`config.mk`:
```
export PLATFORM = asap7
export DESIGN_NAME = imem_loader
export DESIGN_NICKNAME = d
export VERILOG_FILES = /design/src/rtl/imem_loader.sv
export SDC_FILE = /design/constraint.sdc
export NUM_CORES = 1
export LEC_CHECK = 0
export BUFFER_PORTS_ARGS = -buffer_cell BUFx4_ASAP7_75t_R
export CORE_UTILIZATION = 45
export CORNER = TC
export CTS_CLUSTER_SIZE = 20
export DETAILED_ROUTE_END_ITERATION = 8
export PLACE_DENSITY = 0.67
export SETUP_SLACK_MARGIN = 50.0
export SKIP_CTS_REPAIR_TIMING = 1
export SLEW_MARGIN = 5
export SYNTH_ARGS = -nofsm -noshare
export SYNTH_HDL_FRONTEND = slang
export SYNTH_SLANG_ARGS = --single-unit
export TNS_END_PERCENT = 1
```
`constraint.sdc`:
```
# times in ps, capacitances in fF
create_clock -name Clock -period 495 [get_ports Clock]
set_clock_uncertainty 10 [all_clocks]
set_input_delay 74.25 -clock Clock [delete_from_list [all_inputs] [get_ports Clock]]
set_output_delay 74.25 -clock Clock [all_outputs]
set_load 1 [all_outputs]
```
`src/rtl/imem_loader.sv`:
```
// Instruction-memory loader: assembles MSB-first byte pairs into 16-bit words
// and writes them to consecutive even byte addresses until the halt word is written.
module imem_loader #(
  parameter int unsigned DEPTH     = 1024,
  parameter logic [15:0] HALT_WORD = 16'hFFFF
) (
  input  logic        Clock,
  input  logic        Reset,
  input  logic        Start,
  input  logic        ByteValid,
  input  logic [7:0]  ByteData,
  output logic        ByteReady,
  output logic        WriteEnable,
  output logic [15:0] WriteAddress,
  output logic [15:0] WriteData,
  output logic        Busy,
  output logic        Done,
  output logic        Overflow,
  output logic [15:0] WordCount
);

  localparam int unsigned CNT_W = 17;
  localparam logic [CNT_W-1:0] DEPTH_W = CNT_W'(DEPTH);

  typedef enum logic [2:0] {
    IDLE  = 3'd0,
    HI    = 3'd1,
    LO    = 3'd2,
    WRITE = 3'd3,
    DONE  = 3'd4,
    ERROR = 3'd5
  } state_t;

  state_t      state, state_next;
  logic [7:0]  hi_byte, hi_byte_next;
  logic [15:0] data_next, addr_next, count_next;
  logic        xfer;

  // Next-state and datapath update selection
  always_comb begin
    state_next   = state;
    hi_byte_next = hi_byte;
    data_next    = WriteData;
    addr_next    = WriteAddress;
    count_next   = WordCount;
    xfer         = ByteValid & ByteReady;
    case (state)
      IDLE, DONE, ERROR: begin
        if (Start) begin
          count_next = '0;
          state_next = HI;
        end
      end
      HI: begin
        if (xfer) begin
          hi_byte_next = ByteData;
          state_next   = LO;
        end
      end
      LO: begin
        if (xfer) begin
          data_next  = {hi_byte, ByteData};
          addr_next  = {WordCount[14:0], 1'b0};
          state_next = WRITE;
        end
      end
      WRITE: begin
        count_next = WordCount + 16'd1;
        // Halt wins over a full memory so a halt in the last slot still ends cleanly
        if (WriteData == HALT_WORD) begin
          state_next = DONE;
        end else if (CNT_W'(WordCount) + CNT_W'(1) == DEPTH_W) begin
          state_next = ERROR;
        end else begin
          state_next = HI;
        end
      end
      default: state_next = IDLE;
    endcase
  end

  // State register with flags decoded from the next state so they are registered
  always_ff @(posedge Clock) begin
    if (Reset) begin
      state        <= IDLE;
      hi_byte      <= '0;
      WriteData    <= '0;
      WriteAddress <= '0;
      WordCount    <= '0;
      ByteReady    <= 1'b0;
      WriteEnable  <= 1'b0;
      Busy         <= 1'b0;
      Done         <= 1'b0;
      Overflow     <= 1'b0;
    end else begin
      state        <= state_next;
      hi_byte      <= hi_byte_next;
      WriteData    <= data_next;
      WriteAddress <= addr_next;
      WordCount    <= count_next;
      ByteReady    <= (state_next == HI) || (state_next == LO);
      WriteEnable  <= (state_next == WRITE);
      Busy         <= (state_next == HI) || (state_next == LO) || (state_next == WRITE);
      Done         <= (state_next == DONE);
      Overflow     <= (state_next == ERROR);
    end
  end

endmodule

```
== Yosys cells after proc, flatten, opt, wreduce, memory -nomap -nowiden ==
Index checks and enable logic that the tools add are counted.
Storage, ports and cells
  bits in writable memories: 0
  output and inout bits: 53
  register bits: 63
  bits in latches: 0
  memory bits (read-only): 0
  input bits: 12
  memories kept: 0
Operators by class
  add/subtract/negate cells: 2
  equality and inequality tests: 13
  order comparisons: 0
  shift-type cells: 0
  multiply operators: 0
  reduce and logical (&&, ||, !) cells: 8
  muxes and demuxes: 8
  div/mod/pow operators: 0
  bitwise logic cells: 1
Operators by type and width (count)
  16-bit one-hot mux with 2 select lines: 1
  16-bit by 1-bit adder with 17-bit output, second input constant: 1
  17-bit by 11-bit == test with 1-bit output, second input constant: 1
  16-bit by 1-bit adder with 16-bit output, second input constant: 1
  16-bit == test, second input constant: 1
  16-bit 2-to-1 mux: 1
  3-bit 2-to-1 mux: 5
  3-bit by 2-bit == test with 1-bit output, second input constant: 4
  3-bit == test, second input constant: 4
  3-bit one-hot mux with 4 select lines: 1
  3-bit by 1-bit == test with 1-bit output, second input constant: 2
  2-bit AND reduction: 3
  3-bit logical NOT: 1
  3-bit OR reduction: 1
  1-bit logical OR: 2
  2-bit != test, second input constant: 1
  2-bit nonzero test: 1
  1-bit AND: 1

== Longest topological paths before layout ==
Gate-level depths: netlist (run 1).
  word-level depth: 8
  depth in mapped cells: 7
  gate-level depth less buffers: 5

== Least setup slack after synthesis (run 1) ==
OpenSTA, ideal clock, no wires.
  path type: flip-flop to flip-flop
  start: register WordCount[1]
  end: register WordCount[11]
  setup time: 21.6 ps
  buffers on the path: 1
  cell stages (with the launch flop): 7
  arrival time: 278.9 ps
  path slack: 184.4 ps
  cell sequence: DFFHQNx1 -> OR4x1 -> BUFx3 -> OR4x1 -> OR4x1 -> OR4x1 -> AOI21x1
On the way
  longest elaborated chain between the ends: 2
RTL lines
  start: declaration: RTL line 19  | output logic [15:0] WordCount
  start signal: assignment: RTL line 100  | WordCount <= count_next;
  16-bit by 1-bit adder with 16-bit output: RTL line 68  | count_next = WordCount + 16'd1;
  16-bit one-hot mux with 2 select lines: RTL line 47  | case (state)
Every way passes these cells.
A chain may end at the register's enable or synchronous reset.

== Worst setup path in the final report (run 1) ==
  start: register state[1]
  end: register WordCount[13]
On the way
  longest elaborated chain between the ends: 4
  elaborated cells between the ends (all ways): 9
  classes of those cells: eq/ne: 4; mux: 1; reduce/logical: 4
RTL lines
  start: declaration: RTL line 34  | state_t state, state_next;
  start signal: assignment: RTL line 96  | state <= state_next;
  3-bit == test / 3-bit logical NOT (equally long branches): RTL line 47
  3-bit OR reduction: RTL line 47
  2-bit != test (no line) / 2-bit nonzero test (equally long branches)
  2-bit AND reduction (no line)
Parallel ways exist; a longest one is shown, timed or not.

==> impl_results.md, run 1 <==
* Crit path DAT at ~400 ps
* Fillers at 536
* Setup TNS at 0 ps
* CP cell instances: INVx1, AND3x1, NOR2x1, AO32x1, AND2x2
* Ports at 65
* Antenna Nets Post-Route at 0
* First-pass GRT wire length at 1320 µm
* Run status: complete, no violations
* Diode count at 0
* CP startpoint kind: flop
* Sequential cell area fraction in the yosys report at 42.7%
* Wire length per cell at roughly 1.8 µm
* CTS H-Tree Depth at 3
* Final WS setup at approximately 150 ps
* Top cells by area, synth: DFFHQNx1, OA211x2, NAND2x1
* Sw frac at 23.6%
* Power Density at 5880 mW/mm²
* FP Rows at 35
* Max Slew Vio Count at 0
* Max-cap violations at 0
* Share of cells above drive strength 1 at 39.0%
* Mapped Cells at roughly 340
* RSZ-0062 raised after global routing: false
* CP peak stage delay at ~85 ps
* Placed Area at 49.4 µm²
* Syn nets at 355
* Cell Int Power at 231 µW
* TritonRoute pass-1 iters at 4
* Worst-Margin Slew at 134 ps
* Post-DP HPWL at around 600 µm
* Top-area cell type share of the netlist area at 42.7%
* Mapped Area at between 40 and 50 µm²
* Final hold vios at 0
* Clock power share at between 40% and 50%
* Port Buffers at 63
* Slowest cell on crit path: AND3x1
* Seq cells post-synth at 63
* Die Span Y at 11.8 µm
* Die Area at 139 µm²
* WL final at about 840 µm
* Yosys warns at 1
* Place WS at 163 ps
* Most frequent cells in the layout: DFFHQNx1, BUFx4, INVx1
* Sequential cell area at about 18 µm²
* Reg power frac at between 50% and 60%
* Period Utilization, post-route at 69.6%
* Final setup vio count at 0
* Root Buffer: BUFx2
* Crit-path max FO at 15
* Initial Util at 46.8%
* Post-synthesis cell type count at 29
* Total power draw at 303 µW
* Worst vdd ir at 2750 µV
* Power share of the combinational group at about 5.8%
* Vias in the first global route at 2860
* Fmax at around 2.9 GHz
* TritonCTS clock tree: built
* Die Wd at 11.8 µm
* Design Area, Final at about 50 µm²
* WP data required at 546 ps
* Final Wtd Congestion at 0.495
* Fin crit period at 344 ps
* Total CTS buffers at 9
* Worst-Skew Late Latency at 64 ps
* Largest net degree at the start of global routing at 48
* Setup CP Type: flop to flop
* Area of the multi-input gates at 19.8 µm²
* GRT Residual Overflow at 0
* P_sw at 71.5 µW
* Min-delay worst type: primary input to flop
* Nets at 402
* Longest Clk Path Bufs at 2
* GRT Total Usage at under 10%
* Area Growth Syn to Fin at 19.7%
* Core area at 91.9 µm²
* DR vias at ~3100
* Syn_area_per_cell at 0.125 µm²
* Leakage at 0.0542 µW
* Slew Limit Headroom at roughly three fifths
* Reg clk slew, reported paths at ~35 ps
* Residual DRC count at 0
* Via/cell ratio at 6.74
* First DRT Iteration DRCs at between 100 and 150
* Leading area contributor after synthesis: DFFHQNx1
* Sink Count at 63
* Crit. End Element: flop
Yosys cell counts:
master	count
AND2x2	5
AND3x1	5
AND4x1	3
AND5x1	4
AO21x1	14
AO22x1	1
AO32x1	1
AOI21x1	8
AOI221x1	1
BUFx2	24
BUFx3	3
BUFx4f	1
BUFx6f	1
DFFHQNx1	63
INVx1	57
NAND2x1	36
NOR2x1	9
NOR3x1	1
OA211x2	46
OA21x2	9
OA22x2	1
OA31x2	1
OAI21x1	8
OR2x2	10
OR3x1	12
OR4x1	13
OR5x1	4
TIELOx1	1
XNOR2x2	1
cell families (layout without fill, tap and decap cells):
logic type	Yosys count	count (layout)	share of synthesized area [%]
compound gates	90	90	23.7
flops	63	63	42.7
simple gates	102	102	22.0
other cells	1	1	0.102
buf+inv	86	138	11.1
xor+xnor	1	1	0.373
layout make-up:
type | instances | share of cell area, %
well taps | 70 | 3.97
tie cells | 1 | 0.0850
clock inverters | 4 | 0.680
clock buffers | 12 | 3.37
multi-input cells | 193 | 38.5
flip-flops and latches | 63 | 35.7
repair buffers | 65 | 12.8
inverters | 57 | 4.85
power groups by stage:
stage / Clock, µW / Sequential (µW) / Combinational, µW
after CTS: 133 / 154 / 17.7
after global placement: 0 / 161 / 17.4
after detailed placement: 0 / 161 / 17.5
after global routing: 137 / 154 / 18.5
final: 131 / 154 / 17.6
after floorplan: 0 / 160 / 13.2
routing by layer:
layer / share of wire, % / routed length (µm) / global-route usage, % / up-vias
M7: 0 / 0 / 0 / -
M6: 0 / 0 / 0 / 0
M5: 3.6 / 30 / 2.72 / 0
M4: 8.1 / 68 / 2.40 / 44
M3: 47 / 396 / 14.6 / 176
M2: 41 / 339 / 16.5 / 1659
M1: - / - / - / 1255
flip-flops by register name, indices dropped and copies added (netlist names):
register,count
ByteReady,1
Busy,1
hi_byte,8
WriteData,16
WriteEnable,1
WriteAddress,15
Done,1
state,3
WordCount,16
Overflow,1
metrics by stage:
step           cells  hold WS (ps)  util, %
5_1_grt          465          22.2     56.0
2_1_floorplan    343          52.4        -
3_5_place_dp     449          55.3     53.7
3_3_place_gp     449          55.3     53.7
4_1_cts          465          23.8     56.0
6_report         465          25.9     56.0
worst paths after layout:
kind | from | end | slack (ps) | cells after the start
hold reg to reg | WordCount[15]$_SDFFE_PP0P_ | WordCount[15]$_SDFFE_PP0P_ | 55 | 1
hold / removal | Reset | WordCount[3]$_SDFFE_PP0P_ | 26 | 2
setup reg to reg | state[1]$_SDFF_PP0_ | WordCount[13]$_SDFFE_PP0P_ | 151 | 5
setup / recovery | state[1]$_SDFF_PP0_ | WordCount[13]$_SDFFE_PP0P_ | 151 | 5
critical path, delay by kind of cell, from the launching register on:
family | cells | cell delay (ps)
buf+inv | 1 | 40
simple gates | 3 | 161
compound gates | 1 | 45
flops | 1 | 84
(Power assumes the default switching activity.)
==> run 2, diff against run 1 <==
ABC_AREA = 1   (was default)
PLACE_DENSITY = 0.7   (was 0.67)
clock period = 310 ps   (was 495 ps; I/O delays follow)
==> impl_results.md, run 2 <==
* GRT Residual Overflow at 0
* Layout Utilization at between 60% and 70%
* WL final at 867 µm
* Stages on the worst setup path at 10
* Sw frac at 26.2%
* Most frequent cells in the layout: INVx1, DFFHQNx1, BUFx4
* Fillers at between 500 and 600
* Vias in the first global route at 2928
* CP cell instances: NOR2x1, NAND2x1, NOR2x2, NAND2x2, NAND2x2, OAI21x1, NOR2x1, AOI21x1, OAI21x1, AND2x4
* Crit. End Element: flop
* Post-synthesis cell type count at 27
* Sink Count at 63
* Total CTS buffers at 9
* Period Utilization, post-route at 96.3%
* TritonCTS clock tree: built
* Sequential cell area fraction in the yosys report at ~43%
* GRT Total Usage at 7.67%
* WP buf/inv at 0
* Area Growth Syn to Fin at 29.3%
* Capture point of the worst reg-to-reg path: Overflow$_SDFF_PP0_
* Slew Limit Headroom at 76.8%
* Slowest cell on crit path: DFFHQNx1
* Nets at 443
* Final Wtd Congestion at between 0.5 and 0.6
* Seq cells post-synth at 63
* Crit-path max FO at 5
* Post-synthesis async set-or-reset flop share at 0%
* Leakage at 0.0569 µW
* Post-synth top cells: INVx1, DFFHQNx1, AO22x1
* Ports at 65
* WP data required at 353 ps
* CP startpoint kind: flop
* First-pass GRT wire length at ~1300 µm
* RSZ-0062 raised after global routing: true
* DR vias at 3169
* First DRT Iteration DRCs at between 70 and 80
* Core area at between 90 and 100 µm²
* Worst-Margin Slew at 74.1 ps
* Die Area at approximately 140 µm²
* Residual DRC count at 0
* Die Span Y at 11.8 µm
* Synth Flop Type: DFFHQNx1
* Root Buffer: BUFx2
* Crit path DAT at 342 ps
* Setup CP Type: flop to flop
* Reg-to-Reg Start: WordCount[4]$_SDFFE_PP0P_
* CP endpoint: Overflow$_SDFF_PP0_
* Port Buffers at 63
* Mapped Cells at 340
* Reg clk slew, reported paths at 40 ps
* Top cells by area, synth: DFFHQNx1, AO22x1, INVx1
* Power Density at 8910 mW/mm²
* Syn nets at 352
* Sequential cell area at 18.4 µm²
* Final hold vios at 0
* CTS H-Tree Depth at 3
* Crit path max-delay family: simple AND/OR/NAND/NOR gates
* Die Wd at 11.8 µm
* Yosys warns at 1
* Area of the multi-input gates at just over 20 µm²
* Min-delay src: Reset
* Antenna Nets Post-Route at 0
* TritonRoute pass-1 iters at 4
* Initial Util at 46.8%
* WHS at 4.52 ps
* Share of cells above drive strength 1 at ~36%
* Worst-Skew Late Latency at 66 ps
* Worst vdd ir at between 2000 and 2500 µV
* Syn_area_per_cell at around 0.13 µm²
* CP peak stage delay at around 72 ps
* Diode count at 0
* Top-area cell type share of the netlist area at 42.7%
* Fmax at between 3 and 4 GHz
* P_sw at 130 µW
* Biggest regs: WordCount (16), WriteData (16), WriteAddress (15)
* Most common cell in the netlist: INVx1
* Longest Clk Path Bufs at 2
* Reg power frac at 49.8%
* Mapped Area at 43.0 µm²
* CP startpoint: WordCount[4]$_SDFFE_PP0P_
* Final setup vio count at 0
* R2r setup slk at 11 ps
* FP Rows at 35
* Max-cap violations at 0
* Run status: complete, no violations
* Post-DP HPWL at ~650 µm
* Reg2Reg Depth at 10
* Fin crit period at 299 ps
* Wire length per cell at 1.71 µm
* Power share of the combinational group at 8.2%
* Total power draw at 496 µW
* Cell Int Power at 366 µW
* Max Slew Vio Count at 0
* Clock power share at 42.0%
* Leading area contributor after synthesis: DFFHQNx1
* Largest net degree at the start of global routing at 25
* Via/cell ratio at around 6.3
* Most common cell after layout, fill and taps aside: INVx1
* Min-delay worst type: primary input to flop
run 2: cell types whose count changed after synthesis, sizes merged, moves of 17 or more:
cell | previous run | this run
NOR2 | 9 | 34
OA211 | 46 | 13
BUF | 29 | 12
INV | 57 | 80
NAND2 | 36 | 19
AO22 | 1 | 36
run 2: per-layer routing:
layer	track usage, %	up-vias	routed length (µm)
M7	0	-	0
M2	17.0	1663	341
M1	-	1277	-
M3	14.6	169	401
M5	3.75	0	51
M4	2.34	60	72
M6	0	0	0
run 2: cell families (layout without fill, tap and decap cells):
| kind of cell | after synthesis | in the layout | synth area share, % |
|---|---|---|---|
| buffers and inverters | 92 | 188 | 10.3 |
| xor gates and xnor gates | 4 | 4 | 1.56 |
| DFF | 63 | 63 | 42.7 |
| other | 1 | 1 | 0.102 |
| and+or+nand+nor | 99 | 99 | 22.6 |
| AOI/OAI and AO/OA | 81 | 81 | 22.7 |
run 2: area by class of cell:
| cell class | count | area share [%] |
|---|---|---|
| Clock inverter | 5 | 1.29 |
| Multi-Input combinational cell | 184 | 36.6 |
| Inverter | 80 | 6.40 |
| Sequential cell | 63 | 33.0 |
| Clock buffer | 11 | 2.75 |
| Tie cell | 1 | 0.0787 |
| Tap cell | 70 | 3.67 |
| Timing Repair Buffer | 92 | 16.2 |
run 2: worst min path at each step:
| stage | depth (start not counted) | end | slack (ps) |
|---|---|---|---|
| after detailed placement | 2 | WriteData[8]$_SDFFE_PP0P_ | 54 |
| after CTS | 2 | WordCount[8]$_SDFFE_PP0P_ | -11 |
| final | 3 | WordCount[8]$_SDFFE_PP0P_ | 5 |
| after global routing | 3 | WordCount[8]$_SDFFE_PP0P_ | 0.7 |
| after global placement | 2 | WriteData[10]$_SDFFE_PP0P_ | 54 |
| after floorplan | 1 | WriteData[0]$_SDFFE_PP0P_ | 44 |
run 2: per-stage QoR:
step	std cells	TNS, ps	cell area [µm²]	setup slack (ps)
floorplan	340	0	43.0	17.6
global placement	470	0	51.4	10.6
detailed placement	470	0	51.4	5.11
CTS	486	-0.646	53.7	-0.646
global route	506	-0.0463	55.6	-0.0463
finish	506	0	55.6	11.4
run 2: power groups by stage:
stage          Clock, µW  Sequential [µW]  Combinational (µW)
3_5_place_dp           0              258                38.5
4_1_cts              209              247                38.7
5_1_grt              219              247                42.8
6_report             208              247                40.7
3_3_place_gp           0              258                38.4
2_1_floorplan          0              258                28.1
run 2: worst register-to-register path, delay by kind of cell (launching register included):
family	cells	stage delay [ps]
flip-flops	1	72
AO/OA/AOI/OAI	3	52
AND/OR/NAND/NOR	7	153
